`src/rtl/fetch_queue.sv`:
```
// fetch_queue: instruction fetch unit feeding a DEPTH-entry {pc, bundle} FIFO, with redirect flush.
// Define FETCH_QUEUE_STATS_EN to add saturating stall_cnt / flush_cnt outputs.
module fetch_queue #(
   parameter int DEPTH = 4
) (
   input  logic        clk,
   input  logic        rst,
   output logic        imem_req,
   output logic [8:0]  imem_addr,
   input  logic [63:0] imem_rdata,
   input  logic        redirect_valid,
   input  logic [9:0]  redirect_pc,
   output logic        out_valid,
   input  logic        out_ready,
   output logic [63:0] out_bundle,
   output logic [9:0]  out_pc,
`ifdef FETCH_QUEUE_STATS_EN
   output logic [15:0] stall_cnt,
   output logic [15:0] flush_cnt,
`endif
   output logic [4:0]  level
);

   localparam int               PTR_W   = (DEPTH > 1) ? $clog2(DEPTH) : 1;
   localparam logic [4:0]       DEPTH_L = 5'(DEPTH);
   localparam logic [PTR_W-1:0] PTR_ONE = PTR_W'(1'b1);

   typedef struct packed {
      logic [9:0]  pc;
      logic [63:0] bundle;
   } entry_t;

   entry_t           mem_q [DEPTH];
   entry_t           mem_d [DEPTH];
   logic [PTR_W-1:0] wr_ptr_q, wr_ptr_d;
   logic [PTR_W-1:0] rd_ptr_q, rd_ptr_d;
   logic [4:0]       level_q, level_d;
   logic [9:0]       fetch_pc_q, fetch_pc_d;
   logic             inflight_q, inflight_d;
   logic [9:0]       inflight_pc_q, inflight_pc_d;
   logic             req_s;
   logic             push_s;
   logic             pop_s;

   // Decode request/push/pop for this cycle; reset and redirect suppress all three.
   always_comb begin
      req_s  = 1'b0;
      push_s = 1'b0;
      pop_s  = 1'b0;
      if (rst || redirect_valid) begin
         req_s  = 1'b0;
         push_s = 1'b0;
         pop_s  = 1'b0;
      end else begin
         req_s  = ((level_q + {4'b0000, inflight_q}) < DEPTH_L);
         push_s = inflight_q;
         pop_s  = (level_q != 5'd0) && out_ready;
      end
   end

   // Next-state for fetch PC, in-flight tracking and FIFO storage.
   always_comb begin
      fetch_pc_d    = fetch_pc_q;
      inflight_d    = req_s;
      inflight_pc_d = inflight_pc_q;
      level_d       = level_q;
      wr_ptr_d      = wr_ptr_q;
      rd_ptr_d      = rd_ptr_q;
      mem_d         = mem_q;
      if (redirect_valid) begin
         fetch_pc_d = redirect_pc & 10'h3FE;
         level_d    = 5'd0;
         wr_ptr_d   = {PTR_W{1'b0}};
         rd_ptr_d   = {PTR_W{1'b0}};
      end else begin
         if (req_s) begin
            fetch_pc_d    = fetch_pc_q + 10'd2;
            inflight_pc_d = fetch_pc_q;
         end else begin
            fetch_pc_d    = fetch_pc_q;
            inflight_pc_d = inflight_pc_q;
         end
         if (push_s) begin
            mem_d[wr_ptr_q] = '{pc: inflight_pc_q, bundle: imem_rdata};
            wr_ptr_d        = wr_ptr_q + PTR_ONE;
         end else begin
            wr_ptr_d = wr_ptr_q;
         end
         if (pop_s) begin
            rd_ptr_d = rd_ptr_q + PTR_ONE;
         end else begin
            rd_ptr_d = rd_ptr_q;
         end
         level_d = level_q + {4'b0000, push_s} - {4'b0000, pop_s};
      end
   end

   // State registers; storage is cleared on reset so the head reads zero afterwards.
   always_ff @(posedge clk) begin
      if (rst) begin
         fetch_pc_q    <= 10'd0;
         inflight_q    <= 1'b0;
         inflight_pc_q <= 10'd0;
         level_q       <= 5'd0;
         wr_ptr_q      <= {PTR_W{1'b0}};
         rd_ptr_q      <= {PTR_W{1'b0}};
         for (int i = 0; i < DEPTH; i++) begin
            mem_q[i] <= '0;
         end
      end else begin
         fetch_pc_q    <= fetch_pc_d;
         inflight_q    <= inflight_d;
         inflight_pc_q <= inflight_pc_d;
         level_q       <= level_d;
         wr_ptr_q      <= wr_ptr_d;
         rd_ptr_q      <= rd_ptr_d;
         for (int i = 0; i < DEPTH; i++) begin
            mem_q[i] <= mem_d[i];
         end
      end
   end

   assign imem_req   = req_s;
   assign imem_addr  = fetch_pc_q[9:1];
   assign level      = level_q;
   assign out_valid  = (level_q != 5'd0);
   assign out_pc     = mem_q[rd_ptr_q].pc;
   assign out_bundle = mem_q[rd_ptr_q].bundle;

`ifdef FETCH_QUEUE_STATS_EN
   logic [15:0] stall_cnt_q, stall_cnt_d;
   logic [15:0] flush_cnt_q, flush_cnt_d;

   // Saturating event counters.
   always_comb begin
      stall_cnt_d = stall_cnt_q;
      flush_cnt_d = flush_cnt_q;
      if (out_valid && !out_ready && (stall_cnt_q != 16'hFFFF)) begin
         stall_cnt_d = stall_cnt_q + 16'd1;
      end else begin
         stall_cnt_d = stall_cnt_q;
      end
      if (redirect_valid && (flush_cnt_q != 16'hFFFF)) begin
         flush_cnt_d = flush_cnt_q + 16'd1;
      end else begin
         flush_cnt_d = flush_cnt_q;
      end
   end

   // Counter registers.
   always_ff @(posedge clk) begin
      if (rst) begin
         stall_cnt_q <= 16'd0;
         flush_cnt_q <= 16'd0;
      end else begin
         stall_cnt_q <= stall_cnt_d;
         flush_cnt_q <= flush_cnt_d;
      end
   end

   assign stall_cnt = stall_cnt_q;
   assign flush_cnt = flush_cnt_q;
`endif

endmodule

```
`config.mk`:
```
export PLATFORM = ihp-sg13g2
export DESIGN_NAME = fetch_queue
export DESIGN_NICKNAME = d
export VERILOG_FILES = /design/src/rtl/fetch_queue.sv
export SDC_FILE = /design/constraint.sdc
export NUM_CORES = 1
export LEC_CHECK = 0
export ABC_AREA = 1
export BUFFER_PORTS_ARGS = -buffer_cell sg13g2_buf_2
export CORE_MARGIN = 17
export CORE_UTILIZATION = 50
export DETAILED_ROUTE_END_ITERATION = 12
export GPL_TIMING_DRIVEN = 0
export PLACE_DENSITY = 0.68
export SETUP_SLACK_MARGIN = 0.2
export SYNTH_ARGS = -nofsm -noshare
export SYNTH_HDL_FRONTEND = slang
export SYNTH_SLANG_ARGS = --single-unit
```
`constraint.sdc`:
```
create_clock -name clk -period 4.5 [get_ports clk]
set_clock_uncertainty 0.2 [all_clocks]
set_input_delay 0.9 -clock clk [delete_from_list [all_inputs] [get_ports clk]]
set_output_delay 0.9 -clock clk [all_outputs]
set_load 0.1 [all_outputs]
```
## Word-level counts from Yosys, hierarchy flattened

Index checks and enable logic that the tools add are counted.

| cells by class | value |
|---|---|
| $add $sub $neg | 6 |
| $lt $le $gt $ge | 4 |
| mux-type cells | 11 |
| bitwise logic cells | 3 |
| reductions and logical operators | 8 |

Operator list:

| cell | count |
|---|---|
| 296-bit bitwise mux | 1 |
| 74-bit 2-to-1 mux | 3 |
| 74-bit binary-select mux with 2-bit select | 1 |
| 74-bit demux with 2-bit select | 1 |
| 10-bit 2-to-1 mux | 2 |
| 10-bit by 2-bit adder with 10-bit output, second input constant | 1 |
| 5-bit by 1-bit adder with 5-bit output | 2 |
| 3-bit >= comparator, second input constant | 2 |
| 2-bit NOT with 3-bit output | 2 |
| 5-bit by 3-bit < comparator with 1-bit output, second input constant | 1 |
| 5-bit nonzero test | 1 |
| 5-bit by 1-bit subtractor with 5-bit output | 1 |
| 2-bit by 1-bit adder with 2-bit output, second input constant | 2 |
| 2-bit AND reduction | 2 |
| 3-bit by 1-bit < comparator with 1-bit output, second input constant | 1 |
| 1-bit 2-to-1 mux | 3 |
| 1-bit logical AND | 2 |
| 2-bit nonzero test | 1 |
| 2-bit OR reduction | 1 |
| 1-bit logical OR | 1 |
| 1-bit NOT | 1 |

| word-level totals | value |
|---|---|
| register bits after elaboration | 326 |
| input bits | 78 |
| output and inout bits | 90 |
| word-level logic and storage cells | 47 |

## Depth between registers and ports, before layout

Gate-level depths: netlist of run 1.

| logic depth | value |
|---|---|
| depth after elaboration | 6 |
| gate-level depth with buffers | 11 |
| depth with buffers taken out | 10 |

## Worst setup path before layout of run 1

No wires, ideal clock.

| path | value |
|---|---|
| path type | in2out |
| start point | in rst |
| end point | out imem_req |
| data arrival time | 1717 ps |
| data required time | 3400 ps |
| path slack | 1683 ps |
| cell stages on the path | 6 |
| path buffers | 1 |
| cell sequence | buf_8 nor2_2 inv_8 nor2_1 nand2_1 inv_1 |

| on the way | value |
|---|---|
| cells in the longest elaborated chain, start to end | 2 |

Ends and longest elaborated chain:

| element | RTL line | source |
|---|---|---|
| start, declared | 7 | `input logic rst,` |
| 1-bit logical OR | 50 | `if (rst \|\| redirect_valid) begin` |
| 1-bit 2-to-1 mux | 50 |  |
| end, declared | 8 | `output logic imem_req,` |

No other way between the ends.

## Final worst setup path of run 1

| path | value |
|---|---|
| start point | in redirect_valid |
| end point | out imem_req |

| on the way | value |
|---|---|
| cells in the longest elaborated chain, start to end | 2 |

Ends and longest elaborated chain:

| element | RTL line | source |
|---|---|---|
| start, declared | 11 | `input logic redirect_valid,` |
| 1-bit logical OR | 50 |  |
| 1-bit 2-to-1 mux | 50 |  |

No other way between the ends.

==> results of run 1 <==
==> critical path: stages <==
cell and delay (ps):
buf_16 60, buf_1 160, nor2_2 280, inv_8 50
buf_1 180, nor2_1 90, nand2_1 130, inv_1 80
buf_1 170, buf_2 260
==> synth_stat cells (5+ instances only) <==
master,instances
buf_1,79
nor2_1,14
buf_4,22
buf_8,20
inv_1,239
buf_16,8
a22oi_1,79
buf_2,25
a21oi_2,58
nand3_1,8
a21oi_1,401
xnor2_1,5
nand2_1,169
nor2_2,6
dfrbpq_1,320
o21ai_1,307
==> power groups by stage <==
| stage | Clock [mW] | Sequential (mW) | Combinational [mW] |
|---|---|---|---|
| after detailed placement | 0 | 3.94 | 0.352 |
| after global routing | 2.36 | 3.91 | 0.389 |
| after global placement | 0 | 3.94 | 0.335 |
| after floorplan | 0 | 3.96 | 0.215 |
| final | 2.26 | 3.91 | 0.359 |
| after CTS | 2.27 | 3.91 | 0.353 |
==> metal layers <==
metal,vias to the layer above,track usage [%],part of all wire [%]
Metal5,-,0,0.063
Metal4,9,0.244,4.3
Metal1,7334,-,-
Metal2,6748,31.1,51
Metal3,454,19.6,44
==> sequential cells by signal, indices dropped and copies added (netlist names) <==
| register | cells |
|---|---|
| fetch_pc_q | 9 |
| inflight_pc_q | 9 |
| inflight_q | 1 |
| level | 5 |
| mem_q | 292 |
| rd_ptr_q | 2 |
| wr_ptr_q | 2 |
==> cells by family (layout without fill, tap and decap cells) <==
family                    count (synthesis)  after routing  share of synthesized area (%)
and+or+nand+nor                         213            213                           5.65
buffers and inverters                   394            757                           11.3
xor gates and xnor gates                  7              7                          0.352
DFF                                     320            320                           54.3
AOI/OAI and AO/OA                       848            848                           28.3
other                                     2            321                         0.0503
==> final cells by class <==
class | count | area [µm²]
fillers | 3053 | 21300
flip-flops and latches | 320 | 15700
multi-input cells | 1068 | 9900
repair buffers | 314 | 2570
tie cells | 321 | 2330
clock buffers | 49 | 2030
plain buffers | 154 | 1950
inverters | 240 | 1320
==> path summary, 6_finish.rpt <==
check                                    start          to  cells after the start
worst max-delay path            redirect_valid    imem_req                     10
worst min-delay path                mem_q[109]  mem_q[109]                      2
worst min register to register      mem_q[109]  mem_q[109]                      2
worst max register to register      inflight_q   mem_q[33]                     10
==> impl_metrics.json, run 1 <==
{
  "status": "completed",
  "post-route-util_pct": 62.7,
  "rrSetupSlack_ps": 2260,
  "cts_buffer_depth": 3,
  "cap_viol_max_count": 0,
  "grt_pass1_wl_mm": 109,
  "core_area_um2": 57000,
  "power_switching_mw": 1.12,
  "wl_metal2_mm": 37.3,
  "cts_resized": 0,
  "cts_setup_buffers": 0,
  "power_mw": 6.53,
  "hold_viol_final": 0,
  "antenna_found_initial": 0,
  "portBuffers": 163,
  "num_rows": 63,
  "fin_ws_ps": 1040,
  "drv_fanout": 0,
  "viasPerCell": 5.90,
  "grtUsageTotal_pct": 12.4,
  "cts_tree": "done",
  "ant_nets": 0,
  "htreeDepth": 3,
  "chipWidth_um": 274,
  "nets": 2546,
  "synth_top_area_share_pct": 54.3,
  "avgSynthCellArea_um2": 16.2,
  "grt_pass1_vias": 14800,
  "drt_iter0_markers": 852,
  "gp_congestion": 0.522,
  "io_pins": 168,
  "area_delta_synth_final_pct": 24.0,
  "start_kind": "input port",
  "required_ps": 3400,
  "drive_gt1_share_pct": 14.4,
  "postCtsHoldBufs": 0,
  "p_leak_nw": 1510,
  "grt_overflow": 0,
  "grt_max_degree": 9,
  "synth_area_leaders": "dfrbpq_1, a21oi_1, o21ai_1",
  "p_int_mw": 5.42,
  "cp-end-kind": "primary output",
  "crit_fanout": 8,
  "finalCriticalPeriod_ps": 3460,
  "wirelength_mm": 72.6,
  "numCtsBuffers": 49,
  "finalCritPeriodShare_pct": 77.0,
  "rsz0062_at_grt": "no",
  "max_slew_margin_pct": 74.7,
  "layout_commonest_cell": "a21oi_1",
  "ys_seq_area_share_pct": 54.3,
  "hold_path_class": "reg -> reg",
  "post_dp_cell_area_um2": 33800,
  "tightest_slew_ps": 635,
  "start_util_pct": 50.6,
  "peakVddDrop_uv": 1770,
  "synth-seq-cells": 320,
  "antenna_cells": 0,
  "layout_common_cells": "a21oi_1, dfrbpq_1, tiehi",
  "dp_hpwl_mm": 56.7,
  "clock-sinks": 320,
  "syn-instance-count": 1784,
  "crit_type": "in -> out",
  "pre_cts_ws_ps": 819,
  "power.share.sequential_pct": 59.9,
  "whs_ps": 83.2,
  "synth_area_leader_cell": "dfrbpq_1",
  "swShare_pct": 17.1,
  "synthFlopType": "dfrbpq_1",
  "place_inst": 2417,
  "drcViolationCount": 0,
  "fmax_ghz": 0.289,
  "dr_wl_metal3_mm": 32.2,
  "yosysWarnings": 1,
  "tns_ps": 0,
  "synth_cell_type_count": 28,
  "worst_ep_arrival_time_ps": 2360,
  "final_area_um2": 35800,
  "power_density_nw_per_um2": 183,
  "dr.pass1.iters": 4,
  "fp.dieH_um": 274,
  "maxSlewViolCount": 0,
  "setup_viol": 0,
  "clk_pin_slew_worst_paths_ps": 30,
  "p_comb_share_pct": 5.5,
  "wl_metal4_mm": 3.11,
  "clk_latency_ps": 310,
  "cts-root-buf": "buf_8",
  "dr_total_vias": 14500,
  "avgRoutedWirePerCell_um": 29.4,
  "pwr-share-clk_pct": 34.6,
  "syn_area_um2": 28900,
  "taps": 0,
  "die_area_um2": 75200,
  "final_cells": 2466
}
(Power assumes the default switching activity.)
==> inputs of run 2 (changes only) <==
--- a/config.mk
+++ b/config.mk
@@ -5,7 +5,7 @@
 export SDC_FILE = /design/constraint.sdc
 export NUM_CORES = 1
 export LEC_CHECK = 0
-export ABC_AREA = 1
+export ABC_AREA = 0
 export BUFFER_PORTS_ARGS = -buffer_cell sg13g2_buf_2
 export CORE_MARGIN = 17
 export CORE_UTILIZATION = 50
==> constraint.sdc (replaced) <==
create_clock -name clk -period 3.3 [get_ports clk]
set_clock_uncertainty 0.2 [all_clocks]
set_input_delay 0.66 -clock clk [delete_from_list [all_inputs] [get_ports clk]]
set_output_delay 0.66 -clock clk [all_outputs]
set_load 0.1 [all_outputs]
==> run 2 against run 1 <==
  * Count of clock-buffer cells in the layout stayed put
  * Setup slack worse by 600 ps
  * Clock power is 37% higher
  * Core utilization is 0.34 points lower
  * Non-clock buffer count is 57 lower
  * Hold slack better by 12 ps
  * Critical path depth is 3 lower
  * First-iteration DRC count is 33% lower
  * Critical path type is now reg -> out
  * Largest cell class unchanged
==> impl_metrics.json, run 2 <==
{
  "status": "completed",
  "viasPerCell": 5.69,
  "synthFlopType": "dfrbpq_1",
  "maxSlewViolCount": 0,
  "grt_pass1_vias": 13300,
  "portBuffers": 163,
  "cts_buffer_depth": 3,
  "yosysWarnings": 1,
  "dr_wl_metal3_mm": 30.5,
  "core_area_um2": 59600,
  "crit_family": "buffers and inverters",
  "num_rows": 64,
  "avgSynthCellArea_um2": 19.9,
  "cts_tree": "done",
  "crit_buf_inv": 6,
  "grt_overflow": 0,
  "worstHoldStart": "mem_q[182]",
  "area_delta_synth_final_pct": 22.0,
  "antenna_found_initial": 0,
  "crit_type": "reg -> out",
  "cts_resized": 4,
  "cts-root-buf": "buf_8",
  "hold_depth": 2,
  "postCtsHoldBufs": 0,
  "layout_common_cells": "nand2_1, dfrbpq_1, tiehi",
  "p_leak_nw": 1640,
  "worst_ep_arrival_time_ps": 2000,
  "hold_path_class": "reg -> reg",
  "rr_worst_depth": 9,
  "yosysMostFrequentCell": "nand2_1",
  "hold_viol_final": 0,
  "muxShareOfSynthArea_pct": 9.25,
  "crit_fanout": 8,
  "layout_commonest_cell": "nand2_1",
  "grt_pass1_wl_mm": 99.3,
  "drv_fanout": 0,
  "synth_compound_area_share_pct": 11.3,
  "io_pins": 168,
  "tns_ps": 0,
  "cp_common_cell": "buf_1",
  "die_area_um2": 78900,
  "rsz0062_at_grt": "no",
  "post-route-util_pct": 62.4,
  "dp_hpwl_mm": 50.8,
  "cp-end-kind": "primary output",
  "worstPathCellList": "buf_1, buf_2, buf_1, buf_1, buf_1, mux4_1, buf_2",
  "taps": 0,
  "finalCritPeriodShare_pct": 86.7,
  "synth-seq-cells": 320,
  "rrSetupSlack_ps": 1040,
  "htreeDepth": 3,
  "fp.dieH_um": 281,
  "syn-instance-count": 1531,
  "cap_viol_max_count": 0,
  "timing.rr.start": "inflight_q",
  "cpMaxStageDelayCell": "buf_1",
  "clk_pin_slew_worst_paths_ps": 30,
  "synth_area_leaders": "dfrbpq_1, nand2_1, mux4_1",
  "tightest_slew_ps": 677,
  "dr.pass1.iters": 4,
  "reg.largest.list": "mem_q x292, fetch_pc_q x9, inflight_pc_q x9",
  "grt_max_degree": 9,
  "largest_register": "mem_q",
  "synth_commonest_cells": "nand2_1, dfrbpq_1, a21oi_1",
  "grtUsageTotal_pct": 10.9,
  "wl_metal2_mm": 34.4,
  "synth-simple-area-share_pct": 18.5,
  "peakVddDrop_uv": 14400,
  "ant_nets": 0,
  "required_ps": 2440,
  "drcViolationCount": 0,
  "largest_reg_flops": 292,
  "chipWidth_um": 281,
  "hold_end": "mem_q[182]",
  "startpoint": "rd_ptr_q[0]",
  "max_slew_margin_pct": 73.0,
  "fmax_ghz": 0.350,
  "clk_latency_ps": 310,
  "numCtsBuffers": 49,
  "antenna_cells": 0,
  "nets": 2261,
  "finalCriticalPeriod_ps": 2860,
  "synth_top_area_share_pct": 51.4,
  "ys_seq_area_share_pct": 51.4,
  "avgRoutedWirePerCell_um": 30.5,
  "cts_setup_buffers": 0,
  "gp_congestion": 0.516,
  "synth_xor_xnor_area_share_pct": 0.762,
  "synth_comb_area_leader": "simple AND/OR/NAND/NOR gates",
  "critical-path-max-stage-delay_ps": 320,
  "start_util_pct": 51.2,
  "wirelength_mm": 66.5,
  "drt_iter0_markers": 568,
  "fillerInstances": 2973,
  "r2r-end": "mem_q[77]",
  "dr_total_vias": 12400,
  "setup_viol": 0,
  "syn_area_um2": 30500,
  "drive_gt1_share_pct": 27.8,
  "start_kind": "flip-flop",
  "synth_area_leader_cell": "dfrbpq_1",
  "power_density_nw_per_um2": 237,
  "clock-sinks": 320,
  "wl_metal4_mm": 1.54,
  "synth_cell_type_count": 38
}
==> run 2: cell count changes after synthesis, moves of 29 or more <==
cell,before,now
o21ai_1,307,10
nand2_2,3,203
mux4_1,0,73
a22oi_1,79,0
nand2_1,169,404
buf_1,79,50
a21oi_1,401,220
a21oi_2,58,92
inv_1,239,8
==> run 2: layout make-up <==
class,count,area [µm²],share of cell area (%)
sequential,320,15700,42.2
multi-input combinational,1069,12100,32.6
buffer,129,2560,6.89
timing repair buffer,282,2350,6.33
tie,321,2330,6.27
clock buffer,49,2030,5.45
inverter,11,90.7,0.244
==> run 2: per-stage QoR <==
step,instance area (µm²),std cells,worst slack [ps],power [mW],hold WS (ps)
finish,37200,2181,440,8.81,95.5
floorplan,32800,1850,1250,5.60,76.9
detailed placement,35100,2132,428,5.75,89.9
CTS,37200,2181,210,8.82,97.1
global route,37200,2181,268,9.00,107
global placement,34300,2013,1030,5.73,85.3
==> run 2: per-layer routing <==
metal   vias to the layer above  part of all wire, %  GRT usage, %
Metal5                        -                    0             0
Metal4                        0                  2.3         0.276
Metal3                      196                   46          18.1
Metal2                     5737                   52          26.0
Metal1                     6473                    -             -
==> run 2: worst reg2reg max path, stage delays in order (launching register included) <==
cell	delay (ps)
dfrbpq_1	170
buf_4	110
nand4_1	250
nor2_2	120
buf_8	100
buf_1	510
buf_8	220
buf_1	270
nand2_2	110
a21oi_2	70
==> run 2: worst max path at each step <==
stage | endpoint | slack, ps | depth (start not counted)
after floorplan | imem_req | 1250 | 6
after global placement | imem_req | 1030 | 7
after detailed placement | out_bundle[12] | 430 | 7
after CTS | out_bundle[36] | 210 | 7
after global routing | out_bundle[59] | 270 | 7
final | out_bundle[20] | 440 | 7
==> run 2: power breakdown <==
| group | total (mW) | internal (mW) | switching [mW] |
|---|---|---|---|
| registers | 5.31 | 5.29 | 0.0163 |
| clock network | 3.09 | 1.96 | 1.14 |
| logic | 0.405 | 0.110 | 0.295 |
==> run 2: logic make-up after synthesis <==
logic type      Yosys count
simple gates            654
compound gates          324
flops                   320
buf+inv                 140
mux                      75
xor+xnor                 16
other cells               2
